This run uses the IHP SG13G2 PDK with a modified .lib file. The gates' delay, capacitance and power values were changed, so the results differ from those of the original IHP SG13G2. The other PDK files (.lef, .gds, wire RC) are unchanged.

### src/rtl/encoder_input_conditioner.sv
// Synchroniser + debouncer front end for the rotary-encoder A/B pins and push-button.
// Optional bounce counter on glitch_cnt_o is built when ENCODER_GLITCH_CNT_EN is defined.
module encoder_input_conditioner #(
  parameter int SYNC_STAGES     = 2,
  parameter int DEBOUNCE_CYCLES = 1000,
  parameter int CNT_W           = 10
) (
  input  logic       clk,
  input  logic       rst_i,
  input  logic       A_raw_i,
  input  logic       B_raw_i,
  input  logic       BTN_raw_i,
  output logic       A_o,
  output logic       B_o,
  output logic       BTN_o,
  output logic       BTN_press_o,
  output logic [7:0] glitch_cnt_o
);

  localparam int NUM_CH = 3;
  localparam int CH_BTN = 2;
  // Channel order is {BTN, B, A}; A and B idle high, the button idles low.
  localparam logic [NUM_CH-1:0] IDLE = 3'b011;
  localparam logic [CNT_W-1:0] CNT_LAST = CNT_W'(DEBOUNCE_CYCLES - 1);

  logic [NUM_CH-1:0] raw;
  logic [NUM_CH-1:0] level;
  logic [NUM_CH-1:0] flip;
`ifdef ENCODER_GLITCH_CNT_EN
  logic [NUM_CH-1:0] abort;
`endif

  assign raw = {BTN_raw_i, B_raw_i, A_raw_i};

  for (genvar ch = 0; ch < NUM_CH; ch++) begin : g_ch
    logic [SYNC_STAGES-1:0] sync_q;
    logic [CNT_W-1:0]       cnt_q;
    logic                   level_q;
    logic                   synced;

    assign synced = sync_q[SYNC_STAGES-1];

    // NOTE: presetting the chain to the idle level stops a pin held active
    // during reset from being seen as an edge before the full latency.
    always_ff @(posedge clk or posedge rst_i) begin
      if (rst_i) begin
        sync_q  <= {SYNC_STAGES{IDLE[ch]}};
        cnt_q   <= '0;
        level_q <= IDLE[ch];
      end else begin
        // NOTE: non-blocking throughout so every stage samples pre-edge values.
        sync_q <= {sync_q[SYNC_STAGES-2:0], raw[ch]};
        if (synced == level_q) begin
          cnt_q <= '0;
        end else if (cnt_q == CNT_LAST) begin
          level_q <= synced;
          cnt_q   <= '0;
        end else begin
          cnt_q <= cnt_q + 1'b1;
        end
      end
    end

    assign level[ch] = level_q;
    assign flip[ch]  = (synced != level_q) && (cnt_q == CNT_LAST);
`ifdef ENCODER_GLITCH_CNT_EN
    assign abort[ch] = (synced == level_q) && (cnt_q != '0);
`endif
  end

  always_ff @(posedge clk or posedge rst_i) begin
    if (rst_i) begin
      BTN_press_o <= 1'b0;
    end else begin
      BTN_press_o <= flip[CH_BTN] && !level[CH_BTN];
    end
  end

  assign A_o   = level[0];
  assign B_o   = level[1];
  assign BTN_o = level[CH_BTN];

`ifdef ENCODER_GLITCH_CNT_EN
  logic [7:0] glitch_q;

  always_ff @(posedge clk or posedge rst_i) begin
    if (rst_i) begin
      glitch_q <= '0;
    end else if ((|abort) && (glitch_q != 8'hFF)) begin
      glitch_q <= glitch_q + 8'd1;
    end
  end

  assign glitch_cnt_o = glitch_q;
`else
  assign glitch_cnt_o = '0;
`endif

endmodule

### config.mk
export PLATFORM = ihp-sg13g2
export DESIGN_NAME = encoder_input_conditioner
export DESIGN_NICKNAME = d
export VERILOG_FILES = /design/src/rtl/encoder_input_conditioner.sv
export SDC_FILE = /design/constraint.sdc
export NUM_CORES = 1
export LEC_CHECK = 0
export BUFFER_PORTS_ARGS = -buffer_cell sg13g2_buf_2
export CAP_MARGIN = 10
export CELL_PAD_IN_SITES_DETAIL_PLACEMENT = 1
export CELL_PAD_IN_SITES_GLOBAL_PLACEMENT = 1
export CORE_MARGIN = 20
export CORE_UTILIZATION = 44
export CTS_BUF_LIST = sg13g2_buf_8
export CTS_CLUSTER_DIAMETER = 40
export CTS_CLUSTER_SIZE = 8
export DETAILED_ROUTE_END_ITERATION = 8
export LIB_FILES = /design/modified/sg13g2_stdcell_typ_1p20V_25C.lib
export PLACE_DENSITY = 0.86
export SLEW_MARGIN = 0
export SYNTH_ARGS = -nofsm -noshare
export SYNTH_HDL_FRONTEND = slang
export SYNTH_SLANG_ARGS = --single-unit
### constraint.sdc
create_clock -name clk -period 0.8 [get_ports clk]
set_input_delay 0.12 -clock clk [delete_from_list [all_inputs] [get_ports clk]]
set_output_delay 0.12 -clock clk [all_outputs]
set_load 0.01 [all_outputs]
### ihp-sg13g2_excerpts/config.mk
# From ihp-sg13g2/config.mk (excerpt)
# A value set with ?= is a default, which the design's own settings replace.
export DONT_USE_CELLS += \
sg13g2_lgcp_1 \
sg13g2_sighold \
sg13g2_slgcp_1 \
sg13g2_dfrbp_2
export IO_PLACER_V ?= Metal2
export IO_PLACER_H ?= Metal3
export MIN_ROUTING_LAYER    ?= Metal2
export MAX_ROUTING_LAYER    ?= Metal5
### ihp-sg13g2_excerpts/tech.lef
# From ihp-sg13g2/lef/sg13g2_tech.lef (excerpt)
LAYER Metal1
  TYPE ROUTING ;
  DIRECTION HORIZONTAL ;
  PITCH 0.42 ;
  WIDTH 0.16 ;
END Metal1
LAYER Metal2
  TYPE ROUTING ;
  DIRECTION VERTICAL ;
  PITCH 0.48 ;
  WIDTH 0.20 ;
END Metal2
LAYER Metal3
  TYPE ROUTING ;
  DIRECTION HORIZONTAL ;
  PITCH 0.42 ;
  WIDTH 0.20 ;
END Metal3
LAYER Metal4
  TYPE ROUTING ;
  DIRECTION VERTICAL ;
  PITCH 0.48 ;
  WIDTH 0.20 ;
END Metal4
LAYER Metal5
  TYPE ROUTING ;
  DIRECTION HORIZONTAL ;
  PITCH 0.42 ;
  WIDTH 0.20 ;
END Metal5
# From ihp-sg13g2/lef/sg13g2_stdcell.lef (excerpt)
SITE CoreSite
  CLASS CORE ;
  SIZE 0.48 BY 3.78 ;
END CoreSite
### ihp-sg13g2_excerpts/setRC.tcl
# From ihp-sg13g2/setRC.tcl (excerpt)
# Resistance in kohm and capacitance in pF, per um of wire. Final timing uses extracted values instead.
set_layer_rc -layer Metal2 -resistance 2.53519E-03 -capacitance 1.69121E-04
set_layer_rc -layer Metal3 -resistance 1.54329E-03 -capacitance 1.82832E-04
set_layer_rc -layer Metal4 -resistance 6.31424E-04 -capacitance 1.66454E-04
set_layer_rc -layer Metal5 -resistance 6.84051E-04 -capacitance 8.57431E-05
set_wire_rc -signal -resistance 2.07259E-03 -capacitance 1.73072E-04
set_wire_rc -clock -resistance 2.48603E-03 -capacitance 1.44812E-04
### ihp-sg13g2_excerpts/modified/cells.lib
/* modified .lib: these are not the original PDK's values */
/* Excerpt of the modified library that the flow read. Cells: for some kinds of gate, the type with
   the most instances after synthesis of run 1. It also covers part of the worst setup path after
   synthesis of run 1. Some of that path's arcs have their delay table, with only the index points
   near the path's slews and loads. Of an arc's conditions, only those that set its delay on the
   path are kept. Further tables are examples, with their first few index points only. Other cells,
   attributes and tables are omitted. */
/* /design/modified/sg13g2_stdcell_typ_1p20V_25C.lib (modified) */
library (sg13g2_stdcell_typ_1p20V_25C) {
  delay_model : table_lookup;
  capacitive_load_unit (1,pf);
  leakage_power_unit : "1pW";
  time_unit : "1ns";
  voltage_unit : "1V";
  nom_voltage : 1.2;
  power_lut_template (POWER_7x7ds1) {
    variable_1 : input_transition_time;
    variable_2 : total_output_net_capacitance;
  }
  lu_table_template (TIMING_DELAY_7x7ds1) {
    variable_1 : input_net_transition;
    variable_2 : total_output_net_capacitance;
  }
  power_lut_template (passive_POWER_7x1ds1) {
    variable_1 : input_transition_time;
  }
  cell (sg13g2_a21oi_1) {
    area : 9.072;
    cell_leakage_power : 156.833;
    pin (Y) {
      direction : "output";
      function : "!((A1*A2)+B1)";
      timing () {
        related_pin : "A1";
        timing_sense : negative_unate;
        timing_type : combinational;
        cell_rise (TIMING_DELAY_7x7ds1) {
          index_1 ("0.0186, 0.0966");
          index_2 ("0.001, 0.0234, 0.039");
          values ( \
            "0.0309607, 0.117944, 0.177366", \
            "0.0479475, 0.139367, 0.199069" \
          );
        }
      }
      internal_power () {
        related_pin : "B1";
        rise_power (POWER_7x7ds1) {
          index_1 ("0.0186, 0.0966");
          index_2 ("0.001, 0.0234, 0.039");
          values ( \
            "0.00275597, 0.00330585, 0.00325512", \
            "0.00268293, 0.00300001, 0.00305904" \
          );
        }
      }
    }
    pin (A1) {
      direction : "input";
      capacitance : 0.00313448;
      rise_capacitance : 0.00310536;
      fall_capacitance : 0.0031636;
    }
    pin (A2) {
      direction : "input";
      capacitance : 0.00317147;
      rise_capacitance : 0.00321965;
      fall_capacitance : 0.00312329;
    }
    pin (B1) {
      direction : "input";
      capacitance : 0.00299342;
      rise_capacitance : 0.00306675;
      fall_capacitance : 0.0029201;
    }
  }
  cell (sg13g2_and2_1) {
    area : 9.072;
    cell_leakage_power : 154.123;
    pin (X) {
      direction : "output";
      function : "(A*B)";
      timing () {
        related_pin : "B";
        timing_sense : positive_unate;
        timing_type : combinational;
        cell_rise (TIMING_DELAY_7x7ds1) {
          index_1 ("0.0186, 0.0966");
          index_2 ("0.001, 0.0234");
          values ( \
            "0.0531483, 0.10478", \
            "0.0763365, 0.128561" \
          );
        }
      }
    }
    pin (A) {
      direction : "input";
      capacitance : 0.00216118;
      rise_capacitance : 0.00216271;
      fall_capacitance : 0.00215963;
    }
    pin (B) {
      direction : "input";
      capacitance : 0.0021557;
      rise_capacitance : 0.00220107;
      fall_capacitance : 0.00211033;
    }
  }
  cell (sg13g2_buf_1) {
    area : 7.2576;
    cell_leakage_power : 155.547;
    pin (X) {
      direction : "output";
      function : "A";
      timing () {
        related_pin : "A";
        timing_sense : positive_unate;
        timing_type : combinational;
        cell_rise (TIMING_DELAY_7x7ds1) {
          index_1 ("0.0186, 0.0966, 0.174");
          index_2 ("0.001, 0.0234, 0.039");
          values ( \
            "0.0318086, 0.0738016, 0.10169", \
            "0.0531036, 0.0955059, 0.12344", \
            "0.0664243, 0.109299, 0.13718" \
          );
        }
      }
    }
    pin (A) {
      direction : "input";
      capacitance : 0.00212759;
      rise_capacitance : 0.00215517;
      fall_capacitance : 0.00210001;
    }
  }
  cell (sg13g2_dfrbpq_1) {
    area : 48.9888;
    cell_leakage_power : 1092.5;
    pin (Q) {
      direction : "output";
      function : "IQ";
      timing () {
        related_pin : "CLK";
        timing_sense : non_unate;
        timing_type : rising_edge;
        cell_rise (TIMING_DELAY_7x7ds1) {
          index_1 ("0.0186, 0.0966, 0.174");
          index_2 ("0.001, 0.0234, 0.039");
          values ( \
            "0.143807, 0.203832, 0.243682", \
            "0.178372, 0.238926, 0.278883", \
            "0.201988, 0.26243, 0.302377" \
          );
        }
      }
    }
    pin (CLK) {
      direction : "input";
      capacitance : 0.00221574;
      rise_capacitance : 0.00237548;
      fall_capacitance : 0.00202938;
      internal_power () {
        rise_power (passive_POWER_7x1ds1) {
          index_1 ("0.0186, 0.0966");
          values ( \
            "0.0130352, 0.0125794" \
          );
        }
      }
    }
    pin (D) {
      direction : "input";
      capacitance : 0.0011357;
      rise_capacitance : 0.00112762;
      fall_capacitance : 0.00114378;
    }
    pin (RESET_B) {
      direction : "input";
      capacitance : 0.00406933;
      rise_capacitance : 0.00407727;
      fall_capacitance : 0.0040627;
    }
    ff (IQ,IQN) {
      clear : "RESET_B'";
      clocked_on : "CLK";
      next_state : "D";
    }
  }
  cell (sg13g2_inv_1) {
    area : 5.4432;
    cell_leakage_power : 83.7943;
    pin (Y) {
      direction : "output";
      function : "!(A)";
      timing () {
        related_pin : "A";
        timing_sense : negative_unate;
        timing_type : combinational;
        cell_rise (TIMING_DELAY_7x7ds1) {
          index_1 ("0.0186, 0.0966");
          index_2 ("0.001, 0.0234, 0.039");
          values ( \
            "0.0141896, 0.0585789, 0.0884145", \
            "0.027485, 0.0878915, 0.118916" \
          );
        }
      }
    }
    pin (A) {
      direction : "input";
      capacitance : 0.00232263;
      rise_capacitance : 0.00236455;
      fall_capacitance : 0.00228073;
    }
  }
  cell (sg13g2_mux2_1) {
    area : 18.144;
    cell_leakage_power : 458.191;
    pin (X) {
      direction : "output";
      function : "(!S*A0)+(S*A1)";
      timing () {
        related_pin : "S";
        timing_sense : negative_unate;
        timing_type : combinational;
        when : "(A0 * !A1)";
        cell_fall (TIMING_DELAY_7x7ds1) {
          index_1 ("0.0186, 0.0966, 0.174");
          index_2 ("0.001, 0.0234, 0.039");
          values ( \
            "0.113658, 0.167841, 0.197465", \
            "0.141033, 0.195158, 0.224882", \
            "0.158478, 0.212505, 0.242352" \
          );
        }
      }
    }
    pin (A0) {
      direction : "input";
      capacitance : 0.00314202;
      rise_capacitance : 0.00319;
      fall_capacitance : 0.00309403;
    }
    pin (A1) {
      direction : "input";
      capacitance : 0.00325961;
      rise_capacitance : 0.0033074;
      fall_capacitance : 0.00321182;
    }
    pin (S) {
      direction : "input";
      capacitance : 0.00570685;
      rise_capacitance : 0.00575915;
      fall_capacitance : 0.00565455;
    }
  }
  cell (sg13g2_nand3_1) {
    area : 9.072;
    cell_leakage_power : 147.342;
    pin (Y) {
      direction : "output";
      function : "!(A*B*C)";
    }
    pin (A) {
      direction : "input";
      capacitance : 0.00218863;
      rise_capacitance : 0.00221596;
      fall_capacitance : 0.00216129;
    }
    pin (B) {
      direction : "input";
      capacitance : 0.00228721;
      rise_capacitance : 0.00236733;
      fall_capacitance : 0.00220709;
    }
    pin (C) {
      direction : "input";
      capacitance : 0.00226417;
      rise_capacitance : 0.00235619;
      fall_capacitance : 0.00217215;
    }
  }
  cell (sg13g2_nand4_1) {
    area : 10.8864;
    pin (Y) {
      direction : "output";
      function : "!(A*B*C*D)";
      timing () {
        related_pin : "C";
        timing_sense : negative_unate;
        timing_type : combinational;
        cell_fall (TIMING_DELAY_7x7ds1) {
          index_1 ("0.0186, 0.0966");
          index_2 ("0.001, 0.0234");
          values ( \
            "0.0673112, 0.218547", \
            "0.089114, 0.244037" \
          );
        }
      }
    }
    pin (A) {
      direction : "input";
      capacitance : 0.00218198;
      rise_capacitance : 0.00220588;
      fall_capacitance : 0.00215808;
    }
    pin (B) {
      direction : "input";
      capacitance : 0.00228786;
      rise_capacitance : 0.0023613;
      fall_capacitance : 0.0022144;
    }
    pin (C) {
      direction : "input";
      capacitance : 0.00230209;
      rise_capacitance : 0.0023852;
      fall_capacitance : 0.00221899;
    }
    pin (D) {
      direction : "input";
      capacitance : 0.0022795;
      rise_capacitance : 0.00237217;
      fall_capacitance : 0.00218684;
    }
  }
  cell (sg13g2_nor2_1) {
    area : 7.2576;
    cell_leakage_power : 82.9235;
    pin (Y) {
      direction : "output";
      function : "!(A+B)";
      internal_power () {
        related_pin : "B";
        rise_power (POWER_7x7ds1) {
          index_1 ("0.0186, 0.0966, 0.174");
          index_2 ("0.001, 0.0234, 0.039");
          values ( \
            "0.00300584, 0.00356805, 0.00357143", \
            "0.00289359, 0.00322721, 0.00327501", \
            "0.00310094, 0.00319745, 0.00322307" \
          );
        }
      }
    }
    pin (A) {
      direction : "input";
      capacitance : 0.00234132;
      rise_capacitance : 0.00231938;
      fall_capacitance : 0.00236327;
    }
    pin (B) {
      direction : "input";
      capacitance : 0.00224768;
      rise_capacitance : 0.00230443;
      fall_capacitance : 0.00219091;
    }
  }
  cell (sg13g2_nor2_2) {
    area : 10.8864;
    pin (Y) {
      direction : "output";
      function : "!(A+B)";
      timing () {
        related_pin : "B";
        timing_sense : negative_unate;
        timing_type : combinational;
        cell_rise (TIMING_DELAY_7x7ds1) {
          index_1 ("0.0966, 0.174, 0.3294, 0.6408");
          index_2 ("0.001, 0.0234");
          values ( \
            "0.0324985, 0.0839425", \
            "0.039152, 0.101816", \
            "0.0483792, 0.129148", \
            "0.0604939, 0.167908" \
          );
        }
      }
    }
    pin (A) {
      direction : "input";
      capacitance : 0.00446856;
      rise_capacitance : 0.00443335;
      fall_capacitance : 0.00450376;
    }
    pin (B) {
      direction : "input";
      capacitance : 0.00431533;
      rise_capacitance : 0.00442836;
      fall_capacitance : 0.00420228;
    }
  }
  cell (sg13g2_o21ai_1) {
    area : 9.072;
    cell_leakage_power : 268.477;
    pin (Y) {
      direction : "output";
      function : "!((A1+A2)*B1)";
      timing () {
        related_pin : "A1";
        timing_sense : negative_unate;
        timing_type : combinational;
        cell_rise (TIMING_DELAY_7x7ds1) {
          index_1 ("0.0186, 0.0966");
          index_2 ("0.001, 0.0234, 0.039");
          values ( \
            "0.0360944, 0.120759, 0.178731", \
            "0.0514881, 0.138257, 0.196383" \
          );
        }
      }
    }
    pin (A1) {
      direction : "input";
      capacitance : 0.00360756;
      rise_capacitance : 0.00370667;
      fall_capacitance : 0.00350844;
    }
    pin (A2) {
      direction : "input";
      capacitance : 0.00357444;
      rise_capacitance : 0.00377447;
      fall_capacitance : 0.00337442;
    }
    pin (B1) {
      direction : "input";
      capacitance : 0.0034343;
      rise_capacitance : 0.00353059;
      fall_capacitance : 0.00333801;
    }
  }
  cell (sg13g2_or2_1) {
    area : 9.072;
    cell_leakage_power : 117.193;
    pin (X) {
      direction : "output";
      function : "(A+B)";
      timing () {
        related_pin : "A";
        timing_sense : positive_unate;
        timing_type : combinational;
        cell_rise (TIMING_DELAY_7x7ds1) {
          index_1 ("0.0186, 0.0966");
          index_2 ("0.001, 0.0234");
          values ( \
            "0.035511, 0.0770748", \
            "0.0589242, 0.100818" \
          );
        }
      }
    }
    pin (A) {
      direction : "input";
      capacitance : 0.00239469;
      rise_capacitance : 0.00238552;
      fall_capacitance : 0.00240384;
    }
    pin (B) {
      direction : "input";
      capacitance : 0.00222821;
      rise_capacitance : 0.00227849;
      fall_capacitance : 0.00217791;
    }
  }
  cell (sg13g2_tielo) {
    area : 7.2576;
    cell_leakage_power : 118.01;
    pin (L_LO) {
      direction : "output";
      function : "0";
    }
  }
  cell (sg13g2_xnor2_1) {
    area : 14.5152;
    cell_leakage_power : 241.511;
    pin (Y) {
      direction : "output";
      function : "!(A^B)";
      timing () {
        related_pin : "A";
        timing_sense : non_unate;
        timing_type : combinational;
        cell_rise (TIMING_DELAY_7x7ds1) {
          index_1 ("0.0186, 0.0966, 0.174");
          index_2 ("0.001, 0.0234");
          values ( \
            "0.0326377, 0.111849", \
            "0.0491627, 0.13115", \
            "0.0594283, 0.14782" \
          );
        }
      }
    }
    pin (A) {
      direction : "input";
      capacitance : 0.00539692;
      rise_capacitance : 0.00542878;
      fall_capacitance : 0.00536506;
    }
    pin (B) {
      direction : "input";
      capacitance : 0.00488478;
      rise_capacitance : 0.00490523;
      fall_capacitance : 0.00486433;
    }
  }
}
(results with the modified .lib)
### Word level (Yosys, flattened, before mapping)

Index checks and enable logic that the tools add are counted.

| storage, ports and cells | value |
|---|---|
| register bits after elaboration | 40 |

| cells by class | value |
|---|---|
| add/subtract/negate cells | 3 |
| mux-type cells | 6 |
| bitwise operators | 3 |
| equal/unequal tests | 7 |
| reductions and logical operators | 6 |

Operator list:

| kind | number |
|---|---|
| 10-bit 2-to-1 mux | 6 |
| 10-bit by 1-bit adder with 10-bit output, second input constant | 3 |
| 10-bit equality test, second input constant | 3 |
| 2-bit AND reduction | 3 |
| 1-bit equality test | 3 |
| 1-bit NOT | 3 |
| 1-bit logical AND | 2 |
| 1-bit zero test | 1 |
| 1-bit != test | 1 |

### Depth between registers and ports, before layout

Gate-level depths: netlist of run 1.

| depth | value |
|---|---|
| word-level depth | 3 |
| gate-level depth with buffers | 5 |
| gate-level depth less buffers | 4 |

### Worst setup path before layout of run 1

No wires, ideal clock.

| timing | value |
|---|---|
| kind | register to register |
| from | register g_ch[0].cnt_q[7] |
| to | register g_ch[0].level_q, in the netlist A_o |
| setup time | 110 ps |
| cell stages (with the launch flop) | 5 |
| arrival | 598 ps |
| period minus slack after synthesis | 708 ps |
| required time | 690 ps |
| slack | 92 ps |
| cell sequence | dfrbpq_1 -> and2_1 -> nand4_1 -> nor2_2 -> mux2_1 |

| between the ends | value |
|---|---|
| word-level cells in the longest chain between the ends | 2 |

Ends and longest elaborated chain:

| item | RTL line | RTL |
|---|---|---|
| start: declaration | 37 | `logic [CNT_W-1:0] cnt_q;` |
| start signal: assignment | 59 | `cnt_q <= cnt_q + 1'b1;` |
| 10-bit equality test | - |  |
| 2-bit AND reduction (no source line) | - |  |
| end signal: assignment | 49 | `level_q <= IDLE[ch];` |
| end signal: assignment | 56 | `level_q <= synced;` |
| end: declaration | 38 | `logic level_q;` |

Every way passes these cells.
A chain may end at the register's enable or synchronous reset.

### Final worst setup path of run 1

| timing | value |
|---|---|
| from | register g_ch[1].cnt_q[7] |
| to | register g_ch[1].level_q, in the netlist B_o |

| between the ends | value |
|---|---|
| word-level cells in the longest chain between the ends | 2 |

Ends and longest elaborated chain:

| item | RTL line |
|---|---|
| start: declaration | 37 |
| start signal: assignment | 59 |
| 10-bit equality test | - |
| 2-bit AND reduction (no source line) | - |
| end signal: assignment | 49 |
| end signal: assignment | 56 |
| end: declaration | 38 |

Every way passes these cells.

### Use of the excerpt's cells after synthesis of run 1

Cells by type:

| cell type | number | total area (um^2) |
|---|---|---|
| dfrbpq_1 | 40 | 1959.6 |
| nor2_1 | 27 | 196.0 |
| a21oi_1 | 16 | 145.2 |
| nand3_1 | 11 | 99.8 |
| inv_1 | 11 | 59.9 |
| o21ai_1 | 10 | 90.7 |
| buf_1 | 9 | 65.3 |
| xnor2_1 | 8 | 116.1 |
| and2_1 | 5 | 45.4 |
| nand4_1 | 4 | 43.5 |
| mux2_1 | 3 | 54.4 |
| or2_1 | 3 | 27.2 |
| nor2_2 | 1 | 10.9 |
| tielo | 1 | 7.3 |
| types not in the excerpt (14) | 50 | 544.3 |
| all cells | 199 | 3465.5 |

### Slew, load and delay along the worst setup path after synthesis of run 1

No wires, ideal clock.

| launch | value |
|---|---|
| kind | register to register |
| launch clock arrival | 0.0000 ns |

Arc by arc:

| cell type | timing arc | transitions | input slew (ns) | fanout | load capacitance (pF) | cell delay (ns) | output arrival (ns) |
|---|---|---|---|---|---|---|---|
| dfrbpq_1 | CLK to Q | rise to rise | 0.0000 | 6 | 0.0145 | 0.1718 | 0.1718 |
| and2_1 | B to X | rise to rise | 0.0636 | 2 | 0.0055 | 0.0769 | 0.2487 |
| nand4_1 | C to Y | rise to fall | 0.0278 | 5 | 0.0163 | 0.1734 | 0.4221 |
| nor2_2 | B to Y | fall to rise | 0.1796 | 1 | 0.0058 | 0.0529 | 0.4750 |
| mux2_1 | S to X | rise to fall | 0.0434 | 1 | 0.0011 | 0.1227 | 0.5977 |

| end of the path | value |
|---|---|
| arrival | 0.5977 ns |
| required time | 0.6901 ns |
| slack | 0.0923 ns |

(results with the modified .lib)
==> flow_metrics.env, run 1 <==
export IMPL_outcome="finished, final reports clean"
export IMPL_tap_cells=0
export IMPL_dp_hpwl_mm=4.10
export IMPL_worst_pin_slew_ps=194
export IMPL_core_area_um2=7340
export IMPL_r2r_end="B_o$_DFFE_PP1P_"
export IMPL_cp_startpoint="g_ch[1].cnt_q[7]$_DFF_PP0_"
export IMPL_via_count=1417
export IMPL_setup_violations=0
export IMPL_finish_instance_area_um2=3870
export IMPL_grt_max_degree=9
export IMPL_dpl_cell_area_um2=3630
export IMPL_die_h_um=129
export IMPL_wl_metal3_mm=2.37
export IMPL_synth_cells=199
export IMPL_n_antenna_cell=0
export IMPL_worstSetupPathType="reg -> reg"
export IMPL_hold_buffers=0
export IMPL_critPathMaxFanout=5
export IMPL_grt_first_pass_wirelength_mm=8.96
export IMPL_num_rows=22
export IMPL_rrSetupSlack_ps=50
export IMPL_post_route_drc_count=0
export IMPL_flow_area_growth_from_synthesis_pct=11.6
export IMPL_synth_cell_area_um2=3470
export IMPL_layout_common_cells="dfrbpq_1 (40), nor2_1 (27), a21oi_1 (16)"
export IMPL_grt_remaining_overflow=0
export IMPL_top_layer="Metal4"
export IMPL_peakVddDrop_v=0.00523
export IMPL_drive_above_1_share_pct=9.96
export IMPL_cts_root_buf="buf_8"
export IMPL_antenna_found_initial=0
export IMPL_drt_iter0_markers=73
export IMPL_metal4_length_um=108
export IMPL_grt_util_all_layers_pct=4.97
export IMPL_finClkSkew_ps=1.14
export IMPL_drv_slew=0
export IMPL_grt_setup_unrepaired="false"
export IMPL_p_per_area_nw_per_um2=1260
export IMPL_worstPathRequired_ps=790
export IMPL_hold_class="in -> reg"
export IMPL_finalSetupTns_ps=0
export IMPL_clkTransAtPathRegs_ps=20
export IMPL_fmax_mhz=1330
export IMPL_p_leak_nw=414
export IMPL_synth_seq_cells=40
export IMPL_drv_cap=0
export IMPL_wl_metal2_mm=3.03
export IMPL_reg2reg_from="g_ch[1].cnt_q[7]$_DFF_PP0_"
export IMPL_dieArea_um2=16600
export IMPL_grt_pass1_vias=1440
export IMPL_wl_per_cell_um=23.8
export IMPL_critPathCaptureType="register"
export IMPL_num_io_pins=17
export IMPL_reg2reg_depth=4
export IMPL_drt_pass1_iter_count=4
export IMPL_yosysSeqAreaShare_pct=56.5
export IMPL_finalHoldViolCount=0
export IMPL_cts_path_max_buffers=2
export IMPL_tritoncts="done"
export IMPL_relSlewSlack_pct=92.3
export IMPL_cp_endpoint="B_o$_DFFE_PP1P_"
export IMPL_drv_fanout=0
export IMPL_fin_util_pct=52.7
export IMPL_netlist_cell_type_count=28
export IMPL_nets=238
export IMPL_portBuffers=8
export IMPL_fin_crit_ps=749
export IMPL_drtAntennaViolNets=0
export IMPL_place_gp_congestion=0.515
export IMPL_finalCritPeriodShare_pct=93.6
export IMPL_critical_path_arrival_ps=740
export IMPL_yosys_warnings=1
export IMPL_clk_latency_ps=100
export IMPL_final_common_cell="dfrbpq_1"
export IMPL_worstSetupStartpointType="register"
export IMPL_htreeDepth=3
export IMPL_start_util_pct=47.2
export IMPL_routed_wl_mm=5.51
export IMPL_cts_setup_buffers=0
export IMPL_synth_avg_cell_area_um2=17.4
export IMPL_post_cts_resize_count=0
export IMPL_die_x_um=129
export IMPL_cts_buffers=9
export IMPL_drt_vias_per_instance=6.13
export IMPL_numClockSinks=40
## registers in the layout (all words and copies together) (netlist names)
signal       count
g_ch.cnt_q      30
BTN_o            1
A_o              1
B_o              1
BTN_press_o      1
g_ch.sync_q      6
## worst min-delay path by stage
| stage | start | to | slack [ps] | cells past startpoint |
|---|---|---|---|---|
| 6_report | BTN_raw_i | g_ch[2].sync_q[0]$_DFF_PP0_ | 90 | 1 |
| 4_1_cts | BTN_raw_i | g_ch[2].sync_q[0]$_DFF_PP0_ | 80 | 1 |
| 2_1_floorplan | BTN_raw_i | g_ch[2].sync_q[0]$_DFF_PP0_ | 150 | 0 |
| 3_3_place_gp | g_ch[0].sync_q[0]$_DFF_PP1_ | g_ch[0].sync_q[1]$_DFF_PP1_ | 170 | 0 |
| 3_5_place_dp | g_ch[2].sync_q[0]$_DFF_PP0_ | g_ch[2].sync_q[1]$_DFF_PP0_ | 170 | 0 |
| 5_1_grt | BTN_raw_i | g_ch[2].sync_q[0]$_DFF_PP0_ | 80 | 1 |
## kinds of logic (layout without fill, tap and decap cells)
group | Yosys count | in the layout | synth area share (%)
buffers and inverters | 21 | 46 | 3.87
DFF | 40 | 40 | 56.5
AOI/OAI and AO/OA | 30 | 30 | 8.38
other | 1 | 8 | 0.209
and+or+nand+nor | 89 | 89 | 23.1
xor gates and xnor gates | 15 | 15 | 6.28
muxes | 3 | 3 | 1.57
## critical path, cell delays in order, from the launching register on
cell	delay, ps
dfrbpq_1	210
and4_1	160
nand2_1	80
nor2_1	60
mux2_1	130
## layer usage
metal | vias up | GRT usage [%]
Metal5 | - | 0
Metal4 | 0 | 0.230
Metal3 | 10 | 7.38
Metal2 | 642 | 13.0
Metal1 | 765 | -
## Yosys cell counts (all sizes together)
cell | instances | area share [%]
nand3b | 2 | 0.73
o21ai | 10 | 2.6
a22oi | 1 | 0.31
nor2b | 5 | 1.4
mux2 | 3 | 1.6
nor3 | 9 | 2.4
xnor2 | 8 | 3.4
buf | 10 | 2.1
a221oi | 3 | 1.3
inv | 11 | 1.7
nand4 | 4 | 1.3
and2 | 5 | 1.3
tielo | 1 | 0.21
and3 | 3 | 1.1
a21oi | 16 | 4.2
nor4 | 3 | 1.3
and4 | 2 | 0.84
or2 | 3 | 0.79
nand3 | 11 | 2.9
xor2 | 7 | 2.9
nand2 | 8 | 1.7
nor2 | 28 | 6.0
nand2b | 6 | 1.6
dfrbpq | 40 | 57
## metrics by stage
| stage | cells | total power (W) | setup WS, ps | hold WS (ps) |
|---|---|---|---|---|
| 2_1_floorplan | 206 | 0.00337 | 92.3 | 150 |
| 3_3_place_gp | 219 | 0.00340 | 86.0 | 168 |
| 3_5_place_dp | 219 | 0.00341 | 49.7 | 169 |
| 4_1_cts | 228 | 0.00490 | 41.7 | 77.6 |
| 5_1_grt | 231 | 0.00498 | 1.22 | 75.3 |
| 6_report | 231 | 0.00485 | 50.8 | 85.7 |
## layout make-up
cell class | count | area (um2)
Multi-Input combinational cell | 137 | 1360
Timing Repair Buffer | 26 | 214
Clock buffer | 9 | 212
Sequential cell | 40 | 1960
Fill cell | 487 | 3480
Tie cell | 8 | 58.1
Inverter | 11 | 59.9
## power breakdown
part / switching, W / internal (W)
Sequential: 0.0000277 / 0.00326
Clock: 0.000445 / 0.00102
Combinational: 0.0000589 / 0.0000442
Total: 0.000532 / 0.00432
No activity file was read; power rests on OpenSTA's default activity.
==> run 2: changes to the inputs <==
--- a/config.mk
+++ b/config.mk
@@ -10,13 +10,12 @@
 export CELL_PAD_IN_SITES_DETAIL_PLACEMENT = 1
 export CELL_PAD_IN_SITES_GLOBAL_PLACEMENT = 1
 export CORE_MARGIN = 20
-export CORE_UTILIZATION = 44
-export CTS_BUF_LIST = sg13g2_buf_8
+export CORE_UTILIZATION = 43
 export CTS_CLUSTER_DIAMETER = 40
 export CTS_CLUSTER_SIZE = 8
 export DETAILED_ROUTE_END_ITERATION = 8
 export LIB_FILES = /design/modified/sg13g2_stdcell_typ_1p20V_25C.lib
-export PLACE_DENSITY = 0.86
+export PLACE_DENSITY = 0.84
 export SLEW_MARGIN = 0
 export SYNTH_ARGS = -nofsm -noshare
 export SYNTH_HDL_FRONTEND = slang
(results with the modified .lib)
==> run 2 against run 1 <==
Compared with the run above:
- clock skew increased by 2.1 ps
- setup slack improved by 9.0 ps
- via count decreased by 0.49%
- count of clock-buffer cells in the layout unchanged
- register-to-register slack about the same
- global-route usage decreased by 0.27 points
- sequential share of layout area increased by 0.94 points
- non-clock buffer count increased by 3
- critical endpoint is now BTN_o$_DFFE_PP0P_
- largest power group unchanged
- highest routed layer unchanged
==> flow_metrics.env, run 2 (same netlist as run 1, synthesis figures left out) <==
export IMPL_outcome="finished, final reports clean"
export IMPL_grt_remaining_overflow=0
export IMPL_critPathCaptureType="register"
export IMPL_cts_path_max_buffers=2
export IMPL_clkTransAtPathRegs_ps=20
export IMPL_drv_slew=0
export IMPL_core_area_um2=7760
export IMPL_wl_metal2_mm=3.05
export IMPL_top_register="g_ch.cnt_q"
export IMPL_fin_crit_ps=740
export IMPL_finalSetupTns_ps=0
export IMPL_p_clk_share_pct=20.8
export IMPL_antenna_found_initial=0
export IMPL_worst_pin_slew_ps=191
export IMPL_peakVddDrop_v=0.00720
export IMPL_finalHoldViolCount=0
export IMPL_metal4_length_um=59
export IMPL_relSlewSlack_pct=92.4
export IMPL_drt_vias_per_instance=6.03
export IMPL_p_per_area_nw_per_um2=1130
export IMPL_nets=241
export IMPL_layout_common_cells="dfrbpq_1 (40), nor2_1 (27), buf_1 (21)"
export IMPL_largest_reg_flops=30
export IMPL_numClockSinks=40
export IMPL_start_util_pct=44.6
export IMPL_setup_violations=0
export IMPL_num_io_pins=17
export IMPL_p_leak_nw=471
export IMPL_switchingPower_w=0.000474
export IMPL_grt_setup_unrepaired="false"
export IMPL_drtAntennaViolNets=0
export IMPL_grt_max_degree=9
export IMPL_dieArea_um2=16800
export IMPL_routed_wl_mm=5.43
export IMPL_hold_buffers=0
export IMPL_p_int_w=0.00381
export IMPL_top_regs="g_ch.cnt_q: 30 flops, g_ch.sync_q: 6 flops"
export IMPL_portBuffers=8
export IMPL_via_count=1410
export IMPL_cts_buffers=9
export IMPL_post_route_drc_count=0
export IMPL_critical_path_arrival_ps=770
export IMPL_drive_above_1_share_pct=8.55
export IMPL_place_gp_congestion=0.508
export IMPL_tap_cells=0
export IMPL_finalCritPeriodShare_pct=92.5
export IMPL_grt_first_pass_wirelength_mm=8.85
export IMPL_post_cts_resize_count=0
export IMPL_fmax_mhz=1350
export IMPL_grt_pass1_vias=1512
export IMPL_power_frac_seq_pct=76.6
export IMPL_drv_cap=0
export IMPL_grt_util_all_layers_pct=4.70
export IMPL_power_frac_comb_pct=2.6
export IMPL_cts_root_buf="buf_4"
export IMPL_final_common_cell="dfrbpq_1"
export IMPL_worstPathRequired_ps=830
export IMPL_worstSetupPathType="reg -> reg"
export IMPL_switching_share_pct=11.1
export IMPL_die_h_um=130
export IMPL_clk_latency_ps=130
export IMPL_num_rows=23
export IMPL_dp_hpwl_mm=4.05
export IMPL_hold_class="in -> reg"
export IMPL_flow_area_growth_from_synthesis_pct=9.58
export IMPL_worstSetupStartpointType="register"
export IMPL_finClkSkew_ps=3.27
export IMPL_drt_pass1_iter_count=4
export IMPL_tritoncts="done"
export IMPL_critPathMaxFanout=5
export IMPL_drv_fanout=0
export IMPL_n_antenna_cell=0
export IMPL_fin_util_pct=48.9
export IMPL_die_x_um=130
export IMPL_wl_per_cell_um=23.2
export IMPL_wl_metal3_mm=2.31
export IMPL_htreeDepth=3
export IMPL_drt_iter0_markers=53
-- run 2: worst max-delay path: stages, from the launching register on --
cell and delay, ps:
dfrbpq_1 210, nand3_1 150, nor4_2 130, mux2_1 150
-- run 2: repair_timing --
action	CTS	global route
endpoints found under the hold margin	0	0
endpoints found under the setup margin	0	1
setup buffers	0	2
-- run 2: power by group through the flow --
stage / Combinational [W] / Clock, W / Sequential (W)
3_5_place_dp: 0.000109 / 0 / 0.00330
5_1_grt: 0.000127 / 0.000993 / 0.00328
4_1_cts: 0.000112 / 0.000919 / 0.00328
3_3_place_gp: 0.000107 / 0 / 0.00330
2_1_floorplan: 0.0000755 / 0 / 0.00330
6_report: 0.000112 / 0.000890 / 0.00328
-- run 2: per-layer routing --
layer / track usage, % / part of all wire, % / up-vias
Metal1: - / - / 767
Metal4: 0 / 1.1 / 0
Metal2: 12.3 / 56 / 631
Metal5: 0 / 0 / -
Metal3: 7.14 / 43 / 12
-- run 2: layout make-up --
| class | instances | area, um2 |
|---|---|---|
| multi-input cells | 137 | 1360 |
| flip-flops and latches | 40 | 1960 |
| repair buffers | 29 | 225 |
| clock buffers | 9 | 131 |
| inverters | 11 | 59.9 |
| fillers | 537 | 3960 |
| tie cells | 8 | 58.1 |
-- run 2: per-stage QoR --
step           setup slack (ps)  power [W]  std cells  hold slack (ps)  area (um2)
6_report                   59.9    0.00428        234             51.8        3800
5_1_grt                    20.7    0.00440        234             38.2        3800
4_1_cts                    50.8    0.00431        232             47.4        3780
3_5_place_dp               56.9    0.00341        223              171        3650
3_3_place_gp                107    0.00341        223              169        3650
2_1_floorplan              92.3    0.00337        206              150        3520
-- run 2: worst paths after layout --
path                                                to  slack (ps)                        start  cells after the start
max in group asynchronous  g_ch[0].sync_q[1]$_DFF_PP1_         420                        rst_i                      3
setup / recovery                     BTN_o$_DFFE_PP0P_          60   g_ch[2].cnt_q[5]$_DFF_PP0_                      3
min in group asynchronous   g_ch[2].cnt_q[5]$_DFF_PP0_         270                        rst_i                      3
hold / removal             g_ch[2].sync_q[0]$_DFF_PP0_          50                    BTN_raw_i                      1
setup reg to reg                     BTN_o$_DFFE_PP0P_          60   g_ch[2].cnt_q[5]$_DFF_PP0_                      3
hold reg to reg            g_ch[0].sync_q[1]$_DFF_PP1_         180  g_ch[0].sync_q[0]$_DFF_PP1_                      0
